## config.mk

```make
export PLATFORM = ihp-sg13g2
export DESIGN_NAME = memory_arbiter
export DESIGN_NICKNAME = d
export VERILOG_FILES = /design/src/rtl/memory_arbiter_pkg.sv /design/src/rtl/memory_arbiter_access_timer.sv /design/src/rtl/memory_arbiter.sv
export SDC_FILE = /design/constraint.sdc
export NUM_CORES = 1
export LEC_CHECK = 0
export BUFFER_PORTS_ARGS = -buffer_cell sg13g2_buf_2
export CORE_MARGIN = 20
export CORE_UTILIZATION = 49
export CTS_BUF_LIST = sg13g2_buf_4 sg13g2_buf_8
export DETAILED_ROUTE_END_ITERATION = 16
export PLACE_DENSITY = 0.83
export SYNTH_ARGS = -nofsm -noshare
export SYNTH_HDL_FRONTEND = slang
export SYNTH_SLANG_ARGS = --single-unit
export TNS_END_PERCENT = 50
```

## constraint.sdc

```tcl
create_clock -name clock -period 1.7 [get_ports clock]
set_clock_uncertainty 0.2 [all_clocks]
set_input_delay 0.255 -clock clock [delete_from_list [all_inputs] [get_ports clock]]
set_output_delay 0.255 -clock clock [all_outputs]
set_load 0.005 [all_outputs]
```

## src/rtl/memory_arbiter_pkg.sv

```systemverilog
// memory_arbiter_pkg: shared states, requester ids and defaults for the memory arbiter
package memory_arbiter_pkg;
  localparam int WIDTH_DEF = 48;
  localparam int ACCESS_CYCLES_DEF = 8;
  localparam int CNT_W = 10;
  localparam logic ID_A = 1'b0;
  localparam logic ID_B = 1'b1;
  typedef enum logic [1:0] {IDLE, ACCESS, DONE, RELEASE} state_t;
endpackage

```

## src/rtl/memory_arbiter_access_timer.sv

```systemverilog
// access_timer: clear/enable cycle counter flagging the last counted cycle
module access_timer
  import memory_arbiter_pkg::*;
#(
  parameter int LAST = ACCESS_CYCLES_DEF - 1
) (
  input  logic clock,
  input  logic resetn,
  input  logic clear,
  input  logic en,
  output logic tc
);
  logic [CNT_W-1:0] count;
  always_ff @(posedge clock or negedge resetn)
    if (!resetn) count <= '0;
    else if (clear) count <= '0;
    else if (en) count <= count + 1'b1;
  assign tc = en && (count == CNT_W'(LAST));
endmodule

```

## src/rtl/memory_arbiter.sv

```systemverilog
// memory_arbiter: round-robin two-requester arbiter holding each memory access for ACCESS_CYCLES
module memory_arbiter
  import memory_arbiter_pkg::*;
#(
  parameter int WIDTH = WIDTH_DEF,
  parameter int ACCESS_CYCLES = ACCESS_CYCLES_DEF
) (
  input  logic             clock,
  input  logic             resetn,
  input  logic             req_a,
  input  logic             we_a,
  input  logic [WIDTH-1:0] wdata_a,
  input  logic             req_b,
  input  logic             we_b,
  input  logic [WIDTH-1:0] wdata_b,
  input  logic [WIDTH-1:0] mem_rdata,
  output logic             mem_we,
  output logic             mem_access_type,
  output logic [WIDTH-1:0] mem_wdata,
  output logic             gnt_a,
  output logic             gnt_b,
  output logic             done_a,
  output logic             done_b,
  output logic [WIDTH-1:0] rdata,
  output logic             busy
);
  state_t state, next_state;
  logic winner, last_served, we_l, pick, tc, active, start;
  logic [WIDTH-1:0] wdata_l;
  access_timer #(.LAST(ACCESS_CYCLES - 1)) u_timer (
    .clock (clock),
    .resetn(resetn),
    .clear (state != ACCESS),
    .en    (state == ACCESS),
    .tc    (tc)
  );
  always_comb begin
    start = (state == IDLE) && (req_a || req_b);
    pick = (req_a && req_b) ? ~last_served : (req_a ? ID_A : ID_B);
    next_state = state;
    case (state)
      IDLE:    next_state = start ? ACCESS : IDLE;
      ACCESS:  next_state = tc ? DONE : ACCESS;
      DONE:    next_state = RELEASE;
      RELEASE: next_state = (winner ? req_b : req_a) ? RELEASE : IDLE;
      default: next_state = IDLE;
    endcase
  end
  always_ff @(posedge clock or negedge resetn)
    if (!resetn) begin
      state <= IDLE;
      winner <= ID_A;
      last_served <= ID_B;
      we_l <= 1'b0;
      wdata_l <= '0;
      rdata <= '0;
    end else begin
      state <= next_state;
      if (start) begin
        winner <= pick;
        last_served <= pick;
        we_l <= pick ? we_b : we_a;
        wdata_l <= pick ? wdata_b : wdata_a;
      end
      if (state == ACCESS && tc && !we_l) rdata <= mem_rdata;
    end
  // outputs decode from state and latched request only, so they fall with the async reset
  always_comb begin
    active = state != IDLE;
    busy = active;
    mem_we = (state == ACCESS) && we_l;
    mem_wdata = active ? wdata_l : '0;
    mem_access_type = active && winner;
    gnt_a = active && !winner;
    gnt_b = active && winner;
    done_a = (state == DONE) && !winner;
    done_b = (state == DONE) && winner;
  end
endmodule

```

==> results of run 1 <==
[through the flow]
stage / instance area [um^2] / utilization, % / setup TNS [ns] / setup WS, ns
2_1_floorplan: 8845 / - / 0 / 0.2863
5_1_grt: 14320 / 83.22 / -0.1858 / -0.03778
3_3_place_gp: 11430 / 66.39 / 0 / 0.08774
4_1_cts: 14230 / 82.68 / 0 / 0.01373
6_report: 14320 / 83.22 / 0 / 0.03214
3_5_place_dp: 11430 / 66.39 / 0 / 0.04137
[cell families (layout without fill, tap and decap cells)]
family,count (synthesis),in the layout,share of synthesized area (%)
XOR/XNOR,9,9,1.477
multiplexers,49,49,10.05
AND/OR/NAND/NOR,188,188,17.25
AO/OA/AOI/OAI,52,52,6.462
flip-flops,111,111,61.49
buffers and inverters,35,491,3.262
[power by group]
group	switching, mW	total, mW	internal [mW]
combinational	1.29	2.95	1.66
sequential	0.466	5.55	5.08
clock	0.632	1.34	0.712
[area by class of cell]
type                            instances  area [um^2]  share of cell area, %
Sequential cell                       111         5438                  37.97
Timing Repair Buffer                  468         5336                  37.26
Multi-Input combinational cell        298         3123                  21.80
Clock buffer                           17        391.9                  2.736
Inverter                                5        29.03                 0.2027
Clock inverter                          1        5.443                0.03800
[synth_stat cells (3+ instances only)]
cell type	instances
buf_1	25
nand2b_1	3
inv_1	5
mux2_1	49
and2_1	48
xnor2_1	5
nor2_1	17
nand2_1	102
and3_1	3
nor3_1	5
a22oi_1	49
xor2_1	4
dfrbpq_1	111
[path summary, 6_finish.rpt]
path	from	end	slack [ns]
max	state[0]	mem_wdata[23]	0.03
min in group asynchronous	resetn	rdata[42]	0.38
max reg2reg	state[0]	wdata_l[44]	0.04
min reg2reg	wdata_l[44]	wdata_l[44]	0.08
min	req_b	state[0]	0.01
max in group asynchronous	resetn	wdata_l[10]	0.41
[metal layers]
layer,global-route usage (%),part of all wire [%],wire length (um),vias to the layer above
Metal1,-,-,-,2509
Metal2,36.14,52,16280,2586
Metal3,17.96,39,11980,340
Metal4,2.123,9.1,2843,4
Metal5,0,0.026,8,-
[state kept, by name (all words and copies together) (netlist names)]
register,flops
state,2
u_timer.count,10
rdata,48
winner,1
we_l,1
wdata_l,48
last_served,1
[tightest hold or removal path, stage by stage]
cell and delay, ns:
buf_2 0.07, nor2_1 0.08, a221oi_1 0.09
[what timing repair did]
action                                  in CTS  in global routing
setup buffers                                0                  4
gates cloned                                 0                  0
hold buffers                               147                  0
hold endpoints to repair                   100                  0
endpoints found under the setup margin      32                 99
gates resized for setup                      2                 16
pin swaps                                    0                  2
==> results by group, run 1 <==
Timing
  – RSZ-0062 raised after global routing: yes
  – Slew HR: ~90%
  – Min Tclk post-route: approximately 1.7 ns
  – Max-fanout violation count: 1
  – Final setup vio count: 0
  – Min Hold Slack: about 0.014 ns
  – Final Slew Violations: 0
  – Final Hold Viols: 0
  – Crit share post-route: 98.11%
  – Actual slew at the worst max-slew pin: approximately 0.25 ns
  – Fmax achieved: 0.5996 GHz

Worst setup path
  – Cell mode on critical path: buf_2
  – CP bufs+invs: 4
  – Crit-path cells: nor2_2 > inv_2 > buf_8 > buf_2 > and2_1 > buf_2
  – Data arrival time of the critical path: roughly 1.2 ns
  – CP peak stage delay: 0.21 ns
  – Critical path startpoint category: register
  – CP required: 1.24 ns
  – Reg2reg path depth: 7
  – CP max FO: 8
  – Levels on crit path: 6
  – CP top delay family: buffers and inverters
  – WS Path Type: register to output pin
  – Slowest-stage cell, CP: dfrbpq_1
  – Critical path capture point type: output pin

Yosys
  – Post-synth top flop: dfrbpq_1
  – Synth warn: 1
  – Synth unique cells: 25
  – Register area share after synthesis: 61.49%
  – Post-synth top area cell: dfrbpq_1
  – Syn Inst Count: between 400 and 500
  – Dominant cells by area after synthesis: dfrbpq_1 61%, mux2_1 10%, nand2_1 8.4%
  – Share of the synthesized area in the top cell type: 61.49%
  – Mean Syn Cell Area: between 15 and 20 um^2
  – Yosys reg bits: about 110
  – Post-Syn Area: 8845 um^2
  – Syn Nets: slightly below 600

Clocking
  – Bufs on Longest Clock Path: 2
  – H-tree levels: 4
  – CTS tree: done
  – Clock-pin slew on the worst setup and hold paths: about 0.040 ns
  – Clock sinks: about 110
  – Clk root buf: buf_4
  – Worst skew pair latency: about 0.33 ns
  – TritonCTS buffer count: 17

Global routing
  – Initial antenna violation count: 0
  – Overflow after GRT: 0
  – First-pass GRT wire length: ~45,000 um
  – Gr usage total: a little over an eighth
  – Largest net degree at the start of global routing: 17
  – Vias in the first global route: about 5,400

Detailed routing
  – Initial DRC count: between 300 and 400
  – Post-DR vias/cell: roughly 6.0
  – DRC violations left: 0
  – Router iterations before antenna repair: 4
  – Vias: 5,439
  – Post-route ant nets: 0
  – Wirelength, routed: between 30,000 and 40,000 um
  – DR WL/cell: ~35 um

Pwr
  – PnR Total Power: ~9.8 mW
  – Pwr/cell area: ~690 nW/um^2
  – Leak Pwr: about 350 nW
  – Peak supply drop: between 10,000 and 15,000 uV

Layout
  – Filler instances: between 500 and 600
  – Most frequent cells in the layout: 270 x buf_2, 146 x dlygate4sd3_1, 111 x dfrbpq_1, 102 x nand2_1
  – Antenna fix cells: 0
  – Ratio of cells with drive above 1 in the final layout: between 30 and 40%
  – Nets: ~1,100
  – Most common cell after layout, fill and taps aside: buf_2
  – Non-filler cells, final: 900
  – Layout area overhead: 61.93%

Status
  – Outcome: finished with violations
  – Violated checks: max-fanout violations

Die
  – # Taps: 0
  – Die Height: roughly 170 um
  – Die area: around 30,000 um^2
  – Die W: 174.4 um
  – Initial Util: 51.39%
  – CORE AREA: between 15,000 and 20,000 um^2
  – Row Count: 34
  – I/O Pins: between 200 and 300

Placement
  – Port buffer count: 252
  – DP HPWL: approximately 19,000 um
  – Placed cells: around 730
  – Routability-driven placement congestion ratio: 0.6233

Hold path
  – WHS Path Cells: 3
  – HP Class: input port to register

Run
  – Max Cap Violations: 0
Power figures use the tool's default switching activity.
==> inputs of run 2 (changes only) <==
--- a/config.mk
+++ b/config.mk
@@ -10,7 +10,9 @@
 export CORE_UTILIZATION = 49
 export CTS_BUF_LIST = sg13g2_buf_4 sg13g2_buf_8
 export DETAILED_ROUTE_END_ITERATION = 16
+export MAX_ROUTING_LAYER = Metal4
 export PLACE_DENSITY = 0.83
+export REMOVE_ABC_BUFFERS = 1
 export SYNTH_ARGS = -nofsm -noshare
 export SYNTH_HDL_FRONTEND = slang
 export SYNTH_SLANG_ARGS = --single-unit
==> run 2 against run 1 <==
The flow still finishes with violations (max-fanout violations). Combinational power barely moved. Power is 0.16% higher. Die area did not move. Via count grew 3.5%. Sequential share of layout area fell by 0.24 points. Sequential power about the same. Register-to-register slack barely moved. Utilization increased by 0.58 points. Clock power about the same. Largest cell class unchanged. Highest routed layer is now Metal4.
==> results by group, run 2 (same netlist as run 1, synthesis figures left out) <==
Status
  – Violated checks: max-fanout violations
  – Outcome: finished with violations

Worst setup path
  – Cell mode on critical path: buf_8
  – CP max FO: 8
  – Critical path startpoint category: register
  – R2R Setup Slk: around 0.045 ns
  – CP required: approximately 1.7 ns
  – RR Endpoint: rdata[46]
  – Slowest-stage cell, CP: dfrbpq_1
  – WS Path Type: register to register
  – Reg2reg start: u_timer.count[1]
  – Reg2reg path depth: 7
  – Data arrival time of the critical path: between 1.5 and 2 ns
  – CP peak stage delay: between 0.2 and 0.25 ns
  – Critical path capture point type: register
  – Crit-path cells: nand3_1 > or3_1 > nor4_2 > buf_8 > buf_8 > buf_4 > mux2_1

Run
  – Max Cap Violations: 0

Detailed routing
  – Post-DR vias/cell: between 6 and 7
  – DR WL/cell: about 36 um
  – Post-route ant nets: 0
  – Initial DRC count: 450
  – Router iterations before antenna repair: 4
  – DRC violations left: 0
  – Vias: roughly 5,600
  – Wirelength, routed: roughly 32,000 um

Timing
  – Max-fanout violation count: 1
  – Final Slew Violations: 0
  – Fmax achieved: 0.6042 GHz
  – Min Tclk post-route: between 1.5 and 2 ns
  – Min Hold Slack: around 0.027 ns
  – Actual slew at the worst max-slew pin: approximately 0.25 ns
  – Crit share post-route: between 90% and 100%
  – Final setup vio count: 0
  – Final Hold Viols: 0
  – Slew HR: between 80% and 90%

Layout
  – Most common cell after layout, fill and taps aside: buf_2
  – Largest regs: rdata (48), wdata_l (48), u_timer.count (10)
  – Most frequent cells in the layout: 269 x buf_2, 145 x dlygate4sd3_1, 109 x dfrbpq_1, 102 x nand2_1, 50 x buf_1
  – Final Cell Area: between 10,000 and 15,000 um^2
  – Antenna fix cells: 0
  – Ratio of cells with drive above 1 in the final layout: about a third
  – Layout area overhead: 63.06%
  – Nets: approximately 1,100

Die
  – Row Count: 34
  – Die W: roughly 170 um
  – CORE AREA: 17,210 um^2
  – # Taps: 0
  – Die area: 30,400 um^2
  – Die Height: ~170 um
  – I/O Pins: roughly 250
  – Initial Util: between 50% and 60%

Clocking
  – Bufs on Longest Clock Path: 2
  – CTS tree: done
  – TritonCTS buffer count: 17
  – Clk root buf: buf_4
  – H-tree levels: 4
  – Worst skew pair latency: between 0.3 and 0.4 ns
  – Clock sinks: ~110
  – Clock-pin slew on the worst setup and hold paths: around 0.040 ns

Global routing
  – Vias in the first global route: approximately 5,300
  – Initial antenna violation count: 0
  – Largest net degree at the start of global routing: 17
  – First-pass GRT wire length: approximately 45,000 um
  – Gr usage total: a little under a fifth
  – Overflow after GRT: 0

Hold path
  – Hold path endpoint: state[0]
  – WHS Path Cells: 3
  – Hold_sp: req_a
  – HP Class: input port to register

Pwr
  – Pwr/cell area: 683.8 nW/um^2
  – Peak supply drop: between 10,000 and 15,000 uV
  – Leak Pwr: 338.1 nW

Placement
  – Port buffer count: between 200 and 300
  – Routability-driven placement congestion ratio: between 0.7 and 0.8
  – DP Area: 11,470 um^2
  – DP HPWL: about 20,000 um
==> run 2: changes by cell type in the layout (fill, tap and decap cells not counted), sizes merged <==
cell / before / now
dlygate4sd2: 1 / 2
dlygate4sd3: 146 / 145
buf: 338 / 347
==> run 2: how the worst max path moves through the flow <==
stage          slack, ns    endpoint             start  depth (start not counted)
2_1_floorplan      -1.14    rdata[0]          state[0]                          4
3_3_place_gp        0.09    rdata[0]  u_timer.count[0]                          6
3_5_place_dp       -0.18   rdata[43]  u_timer.count[0]                          7
4_1_cts             0.02  wdata_l[4]          state[0]                          7
5_1_grt            -0.03   rdata[46]  u_timer.count[1]                          7
6_report            0.05   rdata[46]  u_timer.count[1]                          7
==> run 2: layout make-up <==
type | instances | area [um^2]
multi-input combinational | 298 | 3128
inverter | 5 | 32.66
timing repair buffer | 477 | 5423
clock inverter | 1 | 5.443
sequential | 111 | 5441
clock buffer | 17 | 391.9
fill | 522 | 2789
==> run 2: what timing repair did <==
action	4_1_cts	5_1_grt
setup endpoints to repair	46	69
setup buffers	1	8
hold buffers	147	0
hold endpoints to repair	99	0
resized for setup	4	25
pin swaps	1	6
==> run 2: where the power goes <==
part / total, mW / internal [mW] / switching (mW)
Sequential: 5.55 / 5.09 / 0.466
Combinational: 2.97 / 1.65 / 1.32
Clock: 1.34 / 0.712 / 0.623
Total: 9.86 / 7.45 / 2.41
==> run 2: critical path: cells and delay by family (launching register included) <==
kind | cells | cell delay (ns)
multiplexers | 1 | 0.19
AND/OR/NAND/NOR | 3 | 0.57
buffers and inverters | 3 | 0.35
flip-flops | 1 | 0.22
==> run 2: layer usage <==
metal   track usage [%]  vias to the layer above  part of all wire, %  routed length [um]
Metal5                -                        -                    0                   0
Metal4            2.757                        0                   11                3523
Metal3            14.18                      383                   30                9761
Metal2            41.99                     2708                   59               19100
Metal1                -                     2537                    -                   -
==> run 2: through the flow <==
step                      total power [mW]  worst slack [ns]  setup TNS [ns]  utilization, %  cells
after floorplan                      6.534            -1.140          -54.72               -    414
after global placement               7.866           0.08673               0           66.55    734
after detailed placement             8.001           -0.1800          -2.653           66.64    736
after CTS                            9.564           0.01872               0           82.99    902
after global routing                 10.22          -0.03425         -0.2237           83.80    909
final                                9.862           0.04500               0           83.80    909
==> inputs of run 3 (changes only) <==
--- a/config.mk
+++ b/config.mk
@@ -7,11 +7,11 @@
 export LEC_CHECK = 0
 export BUFFER_PORTS_ARGS = -buffer_cell sg13g2_buf_2
 export CORE_MARGIN = 20
-export CORE_UTILIZATION = 49
+export CORE_UTILIZATION = 53
 export CTS_BUF_LIST = sg13g2_buf_4 sg13g2_buf_8
 export DETAILED_ROUTE_END_ITERATION = 16
 export MAX_ROUTING_LAYER = Metal4
-export PLACE_DENSITY = 0.83
+export PLACE_DENSITY = 0.89
 export REMOVE_ABC_BUFFERS = 1
 export SYNTH_ARGS = -nofsm -noshare
 export SYNTH_HDL_FRONTEND = slang
==> constraint.sdc (replaced) <==
create_clock -name clock -period 1.95 [get_ports clock]
set_clock_uncertainty 0.2 [all_clocks]
set_input_delay 0.2925 -clock clock [delete_from_list [all_inputs] [get_ports clock]]
set_output_delay 0.2925 -clock clock [all_outputs]
set_load 0.005 [all_outputs]
==> run 3 against run 2 <==
The flow still finishes with violations (max-fanout violations). Clock power shrank 12%. Critical path depth is the same. Non-clock buffer count shrank 14. Utilization grew 4.7 points. Final area shrank 1.6%. Register-to-register slack gained 0.02 ns. Combinational power shrank 13%. Sequential cell count is the same. Setup slack gained 0.018 ns. Via count grew 1.4%. Power shrank 13%. Largest power group unchanged.
==> results by group, run 3 (same netlist as run 1, synthesis figures left out) <==
Worst setup path
  – Crit-path cells: nor2_2 > and3_2 > buf_1 > buf_1 > a22oi_1 > dlygate4sd3_1 > nand2_1
  – Slowest-stage cell, CP: dlygate4sd3_1
  – CP peak stage delay: ~0.42 ns
  – Data arrival time of the critical path: ~1.9 ns
  – CP top delay family: buffers and inverters
  – CP max FO: 8
  – Critical path startpoint category: register
  – R2R Setup Slk: about 0.063 ns
  – CP bufs+invs: 3
  – Critical path capture point type: register
  – Cell mode on critical path: buf_1
  – CP required: 1.97 ns
  – WS Path Type: register to register

Timing
  – Min Hold Slack: 0.07167 ns
  – Fmax achieved: 0.5299 GHz
  – Final worst slack: ~0.063 ns
  – RSZ-0062 raised after global routing: no
  – Min Tclk post-route: roughly 1.9 ns
  – Final Slew Violations: 0
  – Max-fanout violation count: 1
  – Crit share post-route: a little over nine tenths
  – Slew HR: 87.26%
  – Final Hold Viols: 0
  – Final setup vio count: 0
  – Actual slew at the worst max-slew pin: about 0.32 ns

Clocking
  – Worst skew pair latency: about 0.33 ns
  – Clock-pin slew on the worst setup and hold paths: 0.04 ns
  – TritonCTS buffer count: 17
  – CTS tree: done
  – H-tree levels: 4
  – Bufs on Longest Clock Path: 2
  – Setup bufs post-CTS: 0
  – Clk root buf: buf_4
  – Clock sinks: 111

Detailed routing
  – Post-DR vias/cell: 6.379
  – Initial DRC count: ~400
  – Wirelength, routed: ~32,000 um
  – Post-route ant nets: 0
  – Router iterations before antenna repair: 5
  – Vias: roughly 5,700
  – DR WL/cell: 36.26 um
  – DRC violations left: 0

Die
  – I/O Pins: between 200 and 300
  – Die Height: between 150 and 200 um
  – CORE AREA: between 15,000 and 20,000 um^2
  – Die area: 28,620 um^2
  – # Taps: 0
  – Die W: 169.2 um
  – Row Count: 33
  – Initial Util: a little under three fifths

Layout
  – Most common cell after layout, fill and taps aside: buf_2
  – Largest regs: rdata (48), wdata_l (48), u_timer.count (10)
  – Layout area overhead: 60.47%
  – Non-filler cells, final: 895
  – Filler instances: about 420
  – Multi-input logic area: 3123 um^2
  – Antenna fix cells: 0
  – Register area: between 5000 and 6000 um^2
  – Most frequent cells in the layout: 257 x buf_2, 147 x dlygate4sd3_1, 111 x dfrbpq_1, 102 x nand2_1, 55 x buf_1
  – Ratio of cells with drive above 1 in the final layout: about a third
  – Nets: between 1,000 and 1,500

Global routing
  – Initial antenna violation count: 0
  – First-pass GRT wire length: between 40,000 and 50,000 um
  – Overflow after GRT: 0
  – Gr usage total: between 10% and 20%
  – Vias in the first global route: between 5,000 and 6,000
  – Largest net degree at the start of global routing: 17

Pwr
  – Peak supply drop: slightly below 7000 uV
  – Leak Pwr: roughly 280 nW
  – Pwr/cell area: between 600 and 700 nW/um^2

Status
  – Violated checks: max-fanout violations
  – Outcome: finished with violations

Run
  – Max Cap Violations: 0

Placement
  – Port buffer count: ~250
  – DP HPWL: roughly 20,000 um
  – DP Worst Slack: between 0.2 and 0.3 ns
  – Placed cells: 730
  – Routability-driven placement congestion ratio: 0.7616

Hold path
  – HP Class: input port to register
-- run 3: cell types whose count changed in the layout (fill, tap and decap cells not counted), sizes merged --
cell | previous run | this run
buf | 347 | 333
dlygate4sd2 | 2 | 0
dlygate4sd3 | 145 | 147
-- run 3: stage by stage --
stage | util, % | area [um^2] | total power, mW | setup TNS, ns
2_1_floorplan | - | 8584 | 5.697 | -42.72
3_3_place_gp | 70.99 | 11390 | 6.829 | 0
3_5_place_dp | 70.99 | 11390 | 6.971 | 0
4_1_cts | 88.12 | 14140 | 8.327 | 0
5_1_grt | 88.46 | 14190 | 8.916 | 0
6_report | 88.46 | 14190 | 8.605 | 0
-- run 3: timing repair --
item / CTS / global route
resized for setup: 0 / 4
hold buffers: 144 / 3
endpoints found under the setup margin: 0 / 73
endpoints found under the hold margin: 99 / 3
-- run 3: path summary, 6_finish.rpt --
path | cells past startpoint | startpoint | endpoint
worst min register to register | 2 | wdata_l[32] | wdata_l[32]
max in group asynchronous | 4 | resetn | wdata_l[41]
worst max register to register | 7 | state[0] | wdata_l[22]
worst max-delay path | 7 | state[0] | wdata_l[22]
worst min-delay path | 3 | req_a | state[0]
min in group asynchronous | 2 | resetn | rdata[19]
-- run 3: layout make-up --
class	instances	share of cell area (%)
Multi-Input combinational cell	298	22.00
Sequential cell	111	38.31
Inverter	5	0.2045
Timing Repair Buffer	463	36.69
Clock buffer	17	2.761
Clock inverter	1	0.03835
-- run 3: per-layer routing --
layer	GRT usage (%)	routed length, um	vias up
Metal3	16.69	11120	406
Metal4	1.249	3489	0
Metal2	42.68	17850	2802
Metal5	-	0	-
Metal1	-	-	2501
-- run 3: power by group --
part           total [mW]  switching [mW]  internal, mW
Combinational        2.57            1.17          1.40
Clock                1.18           0.559         0.621
Sequential           4.85           0.422          4.43
-- run 3: tightest hold or removal path, cell delays in order --
cell and delay, ns:
buf_2 0.07, nor2_1 0.08, a221oi_1 0.11
